<file path="config.mk">
export PLATFORM = asap7
export DESIGN_NAME = shift_seq_ctrl
export DESIGN_NICKNAME = d
export VERILOG_FILES = /design/src/rtl/shift_seq_pkg.sv /design/src/rtl/shift_seq_cnt.sv /design/src/rtl/shift_seq_ctrl.sv
export SDC_FILE = /design/constraint.sdc
export NUM_CORES = 1
export LEC_CHECK = 0
export BUFFER_PORTS_ARGS = -buffer_cell BUFx2_ASAP7_75t_R
export CAP_MARGIN = 40
export CORE_UTILIZATION = 37
export CORNER = BC
export CTS_BUF_LIST = BUFx4_ASAP7_75t_R BUFx8_ASAP7_75t_R BUFx16f_ASAP7_75t_R
export CTS_CLUSTER_DIAMETER = 20
export DETAILED_ROUTE_END_ITERATION = 10
export GPL_TIMING_DRIVEN = 0
export SYNTH_ARGS = -nofsm -noshare
export SYNTH_HDL_FRONTEND = slang
export SYNTH_HIERARCHICAL = 1
export SYNTH_MINIMUM_KEEP_SIZE = 0
export SYNTH_SLANG_ARGS = --single-unit
</file>
<file path="constraint.sdc">
# times in ps, capacitances in fF
create_clock -name clk -period 383 [get_ports clk]
set_clock_uncertainty 20 [all_clocks]
set_input_delay 38.3 -clock clk [delete_from_list [all_inputs] [get_ports clk]]
set_output_delay 38.3 -clock clk [all_outputs]
set_load 1 [all_outputs]
</file>
<file path="src/rtl/shift_seq_pkg.sv">
// Shared definitions for the shift-register sequencer: datapath select codes
// and the controller state encoding.
package shift_seq_pkg;

  localparam int OP_W = 3;

  localparam logic [OP_W-1:0] OP_HOLD        = 3'b000;
  localparam logic [OP_W-1:0] OP_SHR         = 3'b001;
  localparam logic [OP_W-1:0] OP_SHL         = 3'b010;
  localparam logic [OP_W-1:0] OP_ROR         = 3'b011;
  localparam logic [OP_W-1:0] OP_ROL         = 3'b100;
  localparam logic [OP_W-1:0] OP_ASR         = 3'b101;
  localparam logic [OP_W-1:0] OP_ILLEGAL_MIN = 3'b110;

  typedef enum logic [1:0] {
    ST_IDLE  = 2'd0,
    ST_LOAD  = 2'd1,
    ST_SHIFT = 2'd2,
    ST_DONE  = 2'd3
  } state_t;

endpackage

</file>
<file path="src/rtl/shift_seq_cnt.sv">
// Loadable down-counter holding the remaining shift count; saturates at zero
// and flags the final shift cycle.
module shift_seq_cnt #(
  parameter int CNT_W = 4
) (
  input  logic             clk,
  input  logic             rst_n,
  input  logic             i_load,
  input  logic [CNT_W-1:0] i_val,
  input  logic             i_dec,
  output logic             o_last,
  output logic             o_zero
);

  logic [CNT_W-1:0] r_cnt;

  // NOTE: sequential state uses non-blocking assignments so every register
  // samples its inputs from the same edge, independent of statement order.
  always_ff @(posedge clk or negedge rst_n) begin
    if (!rst_n) begin
      r_cnt <= '0;
    end else if (i_load) begin
      r_cnt <= i_val;
    end else if (i_dec && (r_cnt != '0)) begin
      r_cnt <= r_cnt - 1'b1;
    end
  end

  assign o_last = (r_cnt == CNT_W'(1));
  assign o_zero = (r_cnt == '0);

endmodule

</file>
<file path="src/rtl/shift_seq_ctrl.sv">
// Command sequencer for the universal shift register: load, hold the select
// code for cmd_cnt cycles, then return the register value with a done pulse.
module shift_seq_ctrl
  import shift_seq_pkg::*;
#(
  parameter int DATA_W = 4,
  parameter int SEL_W  = 3,
  parameter int CNT_W  = 4
) (
  input  logic              clk,
  input  logic              rst,
  input  logic              cmd_valid,
  output logic              cmd_ready,
  input  logic [DATA_W-1:0] cmd_data,
  input  logic [SEL_W-1:0]  cmd_op,
  input  logic [CNT_W-1:0]  cmd_cnt,
  output logic [DATA_W-1:0] sr_in,
  output logic [SEL_W-1:0]  sr_sel,
  output logic              sr_load,
  input  logic [DATA_W-1:0] sr_result,
  output logic              done,
  output logic [DATA_W-1:0] res_data,
  output logic              err,
  output logic              busy
);

  state_t            r_state;
  state_t            w_next;
  logic [DATA_W-1:0] r_data;
  logic [SEL_W-1:0]  r_op;
  logic              r_illegal;
  logic              w_accept;
  logic              w_last;
  logic              w_zero;

  always_ff @(posedge clk or negedge rst) begin
    if (!rst) begin
      r_state <= ST_IDLE;
    end else begin
      r_state <= w_next;
    end
  end

  always_ff @(posedge clk or negedge rst) begin
    if (!rst) begin
      r_data    <= '0;
      r_op      <= '0;
      r_illegal <= 1'b0;
    end else if (w_accept) begin
      r_data    <= cmd_data;
      r_op      <= cmd_op;
      r_illegal <= (cmd_op >= SEL_W'(OP_ILLEGAL_MIN));
    end
  end

  shift_seq_cnt #(
    .CNT_W (CNT_W)
  ) u_cnt (
    .clk    (clk),
    .rst_n  (rst),
    .i_load (w_accept),
    .i_val  (cmd_cnt),
    .i_dec  (r_state == ST_SHIFT),
    .o_last (w_last),
    .o_zero (w_zero)
  );

  // NOTE: every signal driven here gets a default before the case statement,
  // otherwise a state that skips an assignment would infer a latch.
  always_comb begin
    w_next    = r_state;
    cmd_ready = 1'b0;
    sr_sel    = SEL_W'(OP_HOLD);
    sr_load   = 1'b0;
    done      = 1'b0;
    unique case (r_state)
      ST_IDLE: begin
        // rst is read directly so ready is already low during the reset pulse.
        cmd_ready = rst;
        if (cmd_valid && rst) begin
          w_next = ST_LOAD;
        end
      end
      ST_LOAD: begin
        sr_load = 1'b1;
        w_next  = (w_zero || r_illegal) ? ST_DONE : ST_SHIFT;
      end
      ST_SHIFT: begin
        sr_sel = r_op;
        if (w_last) begin
          w_next = ST_DONE;
        end
      end
      ST_DONE: begin
        done   = 1'b1;
        w_next = ST_IDLE;
      end
      default: w_next = ST_IDLE;
    endcase
  end

  assign w_accept = cmd_valid && cmd_ready;
  assign sr_in    = r_data;
  assign busy     = (r_state != ST_IDLE);
  assign res_data = done ? sr_result : '0;
  assign err      = done && r_illegal;

endmodule
</file>
==> flow_metrics.py, run 1 <==
metrics = {
    "cts": {
        "htree_levels": 1,
        "cts_root_buf": "BUFx4",
        "post_cts_resized": 0,
        "cts.sinks": 14,
        "clock_path_buffers": 2,
        "clk_latency_ps": 36,
        "cts_tree": "done",
        "clk_pin_slew_ps": 14,
        "numCtsBuffers": 3,
    },
    "route": {
        "vias_per_cell": 4.967,
        "firstDrtPassIters": 2,
        "routed_wl_um": 229,
        "drc": 0,
        "wl_m3_um": 97,
        "routedWlPerCell_um": 1.258,
        "m4_length_um": 18,
        "detail-route-antenna-nets": 0,
        "routed.top_layer": "M5",
        "vias": 904,
        "m2Wirelength_um": 97,
        "dr.first_iter.drc_count": 20,
    },
    "place": {
        "place_inst": 169,
        "gp_congestion": 0.4731,
        "place_ws_ps": 172.6,
        "detailed_place_hpwl_um": 173.6,
        "place_area_um2": 15.69,
        "io_buffers": 33,
    },
    "critical_path": {
        "timing.rr.end": "u_cnt/r_cnt[0]",
        "crit_type": "reg2out",
        "cpPeakStageDelay_ps": 43,
        "r2r_start": "r_state[1]",
        "startpoint_type": "flip-flop",
        "regToRegSetupSlack_ps": 183,
        "crit_arrival_ps": 149,
        "crit_chain": "BUFx6f, INVx1, NAND2x1, NOR2x1, BUFx2",
        "critPathBufInv": 3,
        "crit_fanout": 8,
        "endpoint_kind": "primary output",
        "crit_path_top_delay_cell": "DFFASRHQNx1",
        "path_depth": 5,
        "cp.required_ps": 325,
        "path_delay_family": "flip-flops",
        "reg2reg_depth": 7,
    },
    "global_routing": {
        "grt_pass1_wl_um": 389,
        "grt_usage_pct": 5.229,
        "grt_pass1_vias": 913,
        "grt_max_degree": 17,
        "grt-ovfl-total": 0,
    },
    "floorplan": {
        "core.rowCount": 20,
        "die_area_um2": 57.71,
        "fp.dieW_um": 7.597,
        "ios": 34,
        "dieHeight_um": 7.597,
        "initial_core_util_pct": 38.59,
        "core-area_um2": 30.03,
    },
    "logic_synthesis": {
        "ys_warn_count": 33,
        "async_flop_share_pct": 100.0,
        "yosys_register_bits": 14,
        "ys_seq_area_share_pct": 45.79,
        "synth-simple-area-share_pct": 27.30,
        "synthTopCellsByCount": "DFFASRHQNx1, INVx1, AND2x2",
        "synth_top_area_cell": "DFFASRHQNx1",
        "synth_area_per_cell_um2": 0.1380,
        "syn_area_um2": 11.59,
        "yosysMostFrequentCell": "DFFASRHQNx1",
        "synth_top_cell_area_share_pct": 45.79,
        "synth_area_leaders": "DFFASRHQNx1, AND2x2, AO21x1",
        "synth_comb_area_leader": "simple AND/OR/NAND/NOR gates",
        "synth-compound-area-share_pct": 16.98,
        "synthXorXnorAreaFrac_pct": 0,
        "ys.flop_type": "DFFASRHQNx1",
        "synth.distinct_cells": 23,
        "synth-adder-area-share_pct": 0,
        "synth_cells": 84,
    },
    "power_and_ir_drop": {
        "power.leakage_nw": 8.261,
        "power_density_mw_per_mm2": 19860,
        "ir_worst_vdd_v": 0.007605,
        "finalPower_uw": 334.2,
    },
    "sta": {
        "post-route-period-util_pct": 54.07,
        "setup_tns_ps": 0,
        "timing.hold.ws_ps": 5.266,
        "finalSetupViolCount": 0,
        "rsz0062_at_grt": "false",
        "drv_slew": 0,
        "hold_viol": 0,
        "tightest_slew_ps": 45.13,
        "max_freq_mhz": 4829,
        "post-route-min-period_ps": 207.1,
        "fin_ws_ps": 175.9,
        "relSlewSlack_pct": 85.90,
    },
    "outcome": {
        "status": "completed",
    },
    "final_layout": {
        "final_cell_area_um2": 16.83,
        "area_delta_synth_final_pct": 45.16,
        "multi_input_area_um2": 5.132,
        "nets": 161,
        "drive_gt1_share_pct": 48.59,
        "final-instance-count-excl-fill": 182,
        "antenna_cells": 0,
        "fin_util_pct": 56.02,
        "seqCellArea_um2": 5.307,
        "fillers": 174,
    },
    "worst_hold_path": {
        "holdPathStages": 3,
        "min_to": "sr_in[1]",
        "hold_path.startpoint": "cmd_data[1]",
        "hp-class": "in2reg",
    },
    "flow_run": {
        "maxCapViolations": 0,
    },
}
## registers in the layout, summed over array words and instances, names as in the netlist
register,cells
r_illegal,1
sr_in,4
u_cnt/r_cnt,4
r_state,2
r_op,3
## area by class of cell
cell class / instances / area share, %
flip-flops and latches: 14 / 31.54
repair buffers: 42 / 18.20
inverters: 14 / 3.726
multi-input cells: 51 / 30.50
well taps: 40 / 6.932
tie cells: 14 / 3.640
plain buffers: 3 / 2.600
clock buffers: 4 / 2.860
## layer usage
metal,track usage (%),vias to the layer above
M7,0,-
M6,0,0
M5,2.838,0
M4,2.138,19
M3,9.229,49
M2,11.84,462
M1,-,374
## repair_timing
action	4_1_cts	5_1_grt
endpoints found under the hold margin	21	0
setup buffers	0	0
hold buffers	9	0
setup endpoints to repair	0	0
## worst min-delay path: cells and delay by family
kind | cells | cell delay [ps]
AOI/OAI and AO/OA | 1 | 12
buffers and inverters | 1 | 10
and+or+nand+nor | 1 | 13
## worst max path at each step
stage                     from              to
detailed placement         rst  u_cnt/r_cnt[2]
CTS                 r_state[1]       sr_sel[1]
floorplan           r_state[1]  u_cnt/r_cnt[0]
finish              r_state[1]       sr_sel[1]
global placement           rst  u_cnt/r_cnt[2]
global route        r_state[1]       sr_sel[1]
## power by group
group | switching [mW] | total, mW | leakage [nW] | internal [mW]
clock network | 0.0180 | 0.0484 | 0.381 | 0.0304
registers | 0.0239 | 0.118 | 1.60 | 0.0940
logic | 0.0777 | 0.168 | 6.28 | 0.0902
## cells in the final DEF, fill, tap and decap left out
cell / Yosys / layout
BUFx2: 0 / 42
DFFASRHQNx1: 14 / 14
TIEHIx1: 2 / 14
INVx1: 13 / 13
AND2x2: 11 / 11
NOR2x1: 7 / 7
AO21x1: 7 / 7
NAND2x1: 4 / 4
BUFx6f: 3 / 3
AND3x1: 3 / 3
AND4x2: 3 / 3
BUFx4: 0 / 3
OR3x1: 2 / 2
OA21x2: 2 / 2
AO221x1: 2 / 2
OAI21x1: 2 / 2
INVx2: 1 / 1
OR2x2: 1 / 1
AO21x2: 1 / 1
BUFx8: 0 / 1
AND4x1: 1 / 1
AOI211x1: 1 / 1
OA31x2: 1 / 1
AO22x1: 1 / 1
OR4x1: 1 / 1
NAND3x1: 1 / 1
## cell families (layout without fill, tap and decap cells)
| family | after synthesis | after routing |
|---|---|---|
| flip-flops | 14 | 14 |
| other | 2 | 14 |
| AO/OA/AOI/OAI | 17 | 17 |
| buffers and inverters | 17 | 63 |
| AND/OR/NAND/NOR | 34 | 34 |
No activity file was read; power rests on OpenSTA's default activity.
==> inputs of run 2 (changes only) <==
--- a/config.mk
+++ b/config.mk
@@ -13,6 +13,7 @@
 export CTS_CLUSTER_DIAMETER = 20
 export DETAILED_ROUTE_END_ITERATION = 10
 export GPL_TIMING_DRIVEN = 0
+export PLACE_DENSITY = 0.66
 export SYNTH_ARGS = -nofsm -noshare
 export SYNTH_HDL_FRONTEND = slang
 export SYNTH_HIERARCHICAL = 1
==> constraint.sdc (replaced) <==
# times in ps, capacitances in fF
create_clock -name clk -period 180 [get_ports clk]
set_clock_uncertainty 20 [all_clocks]
set_input_delay 18 -clock clk [delete_from_list [all_inputs] [get_ports clk]]
set_output_delay 18 -clock clk [all_outputs]
set_load 1 [all_outputs]
==> flow_metrics.py, run 2 (synthesis results as in run 1) <==
metrics = {
    "outcome": {
        "status": "completed",
    },
    "sta": {
        "max_freq_mhz": 5571,
        "relSlewSlack_pct": 86.07,
        "timing.hold.ws_ps": 1.262,
        "setup_tns_ps": 0,
        "post-route-period-util_pct": 99.72,
        "finalSetupViolCount": 0,
        "hold_viol": 0,
        "post-route-min-period_ps": 179.5,
        "drv_slew": 0,
        "tightest_slew_ps": 44.59,
        "rsz0062_at_grt": "true",
    },
    "critical_path": {
        "timing.rr.end": "u_cnt/r_cnt[0]",
        "cpPeakStageDelay_ps": 43,
        "path_delay_family": "buffers and inverters",
        "crit_fanout": 6,
        "r2r_start": "r_state[0]",
        "startpoint_type": "flip-flop",
        "crit_type": "reg2out",
        "reg2reg_depth": 6,
        "crit_chain": "BUFx6f, BUFx4f, AND3x1, BUFx2",
        "crit_path_top_delay_cell": "DFFASRHQNx1",
        "critPathBufInv": 3,
        "regToRegSetupSlack_ps": 3,
        "crit_arrival_ps": 142,
        "endpoint_kind": "primary output",
        "cp.required_ps": 142,
    },
    "global_routing": {
        "grt_pass1_vias": 1102,
        "grt_usage_pct": 5.725,
        "grt_pass1_wl_um": 433,
        "grt-ovfl-total": 0,
        "grt_max_degree": 15,
    },
    "final_layout": {
        "antenna_cells": 0,
        "fin_util_pct": 65.10,
        "area_delta_synth_final_pct": 68.68,
        "final-instance-count-excl-fill": 213,
        "final_common_cell": "BUFx2",
        "fillers": 175,
        "drive_gt1_share_pct": 60.69,
        "nets": 192,
        "final_cell_mix": "BUFx2, DFFASRHQNx1, TIEHIx1, AND2x2",
    },
    "floorplan": {
        "die_area_um2": 57.71,
        "dieHeight_um": 7.597,
        "core.rowCount": 20,
        "fp.dieW_um": 7.597,
        "initial_core_util_pct": 38.59,
        "core-area_um2": 30.03,
        "ios": 34,
    },
    "route": {
        "dr.first_iter.drc_count": 10,
        "routed_wl_um": 258,
        "routedWlPerCell_um": 1.211,
        "detail-route-antenna-nets": 0,
        "firstDrtPassIters": 2,
        "drc": 0,
        "vias_per_cell": 5.085,
        "vias": 1083,
    },
    "worst_hold_path": {
        "hold_path.startpoint": "cmd_cnt[2]",
        "holdPathStages": 4,
        "min_to": "u_cnt/r_cnt[2]",
        "hp-class": "in2reg",
    },
    "power_and_ir_drop": {
        "power_density_mw_per_mm2": 40710,
        "power.leakage_nw": 10.34,
        "ir_worst_vdd_v": 0.01709,
    },
    "flow_run": {
        "maxCapViolations": 0,
    },
    "cts": {
        "clock_path_buffers": 2,
        "htree_levels": 1,
        "cts_root_buf": "BUFx4",
        "clk_latency_ps": 36,
        "clk_pin_slew_ps": 13,
        "numCtsBuffers": 3,
        "cts.sinks": 14,
        "cts_tree": "done",
    },
    "place": {
        "gp_congestion": 0.4579,
        "detailed_place_hpwl_um": 183.6,
        "place_inst": 169,
        "io_buffers": 33,
    },
}
[run 2: changes by cell type in the layout (fill, tap and decap cells not counted)]
cell,delta
INVx1,-3
INVx3,+3
NAND2x1,-1
NOR2x2,+1
BUFx2,+19
BUFx3,+10
BUFx4f,+1
NAND2x2,+1
BUFx6f,+1
NOR2x1,-1
[run 2: worst max path at each step]
stage,startpoint,end,slack (ps),depth (start not counted)
after global routing,r_state[1],cmd_ready,-4,4
after detailed placement,r_state[1],u_cnt/r_cnt[1],-8,7
final,r_state[1],cmd_ready,0.5,4
after floorplan,r_state[1],u_cnt/r_cnt[0],0.6,7
after CTS,r_state[1],sr_sel[1],0.3,5
after global placement,r_state[1],u_cnt/r_cnt[0],-6,7
[run 2: where the power goes]
part | switching (mW) | internal, mW
clock network | 0.0377 | 0.0646
registers | 0.0510 | 0.200
logic | 0.194 | 0.249
total | 0.283 | 0.513
[run 2: tightest hold or removal path, cell delays in order]
cell and delay (ps):
BUFx2 10, BUFx2 12, BUFx2 12, AO221x1 18
[run 2: final cells by class]
cell class,count,area [um2],area share [%]
tap,40,1.166,5.966
multi-input combinational,51,5.249,26.85
tie,14,0.6124,3.132
buffer,3,0.4374,2.237
timing repair buffer,73,5.584,28.56
inverter,14,0.7144,3.654
sequential,14,5.307,27.14
clock buffer,4,0.4811,2.461
[run 2: timing repair]
action                     4_1_cts  5_1_grt
setup endpoints to repair       11       11
gates resized for setup          8        2
setup buffers                    3        6
pin swaps                        1        2
hold buffers                    31        0
hold endpoints to repair        26        0
[run 2: layer usage]
layer / vias to the layer above / GRT usage, % / wire [um]
M1: 436 / - / -
M6: 0 / 0 / 0
M7: - / 0 / 0
M5: 0 / 3.421 / 20
M3: 61 / 12.54 / 128
M4: 20 / 1.639 / 20
M2: 566 / 10.38 / 89
[run 2: stage by stage]
stage	cell area, um2	setup WS [ps]	total power, mW
floorplan	12.15	0.5518	0.5254
global placement	15.72	-5.944	0.6060
detailed placement	15.72	-8.019	0.6122
CTS	18.98	0.2571	0.7586
global route	19.55	-3.664	0.8225
finish	19.55	0.4990	0.7960
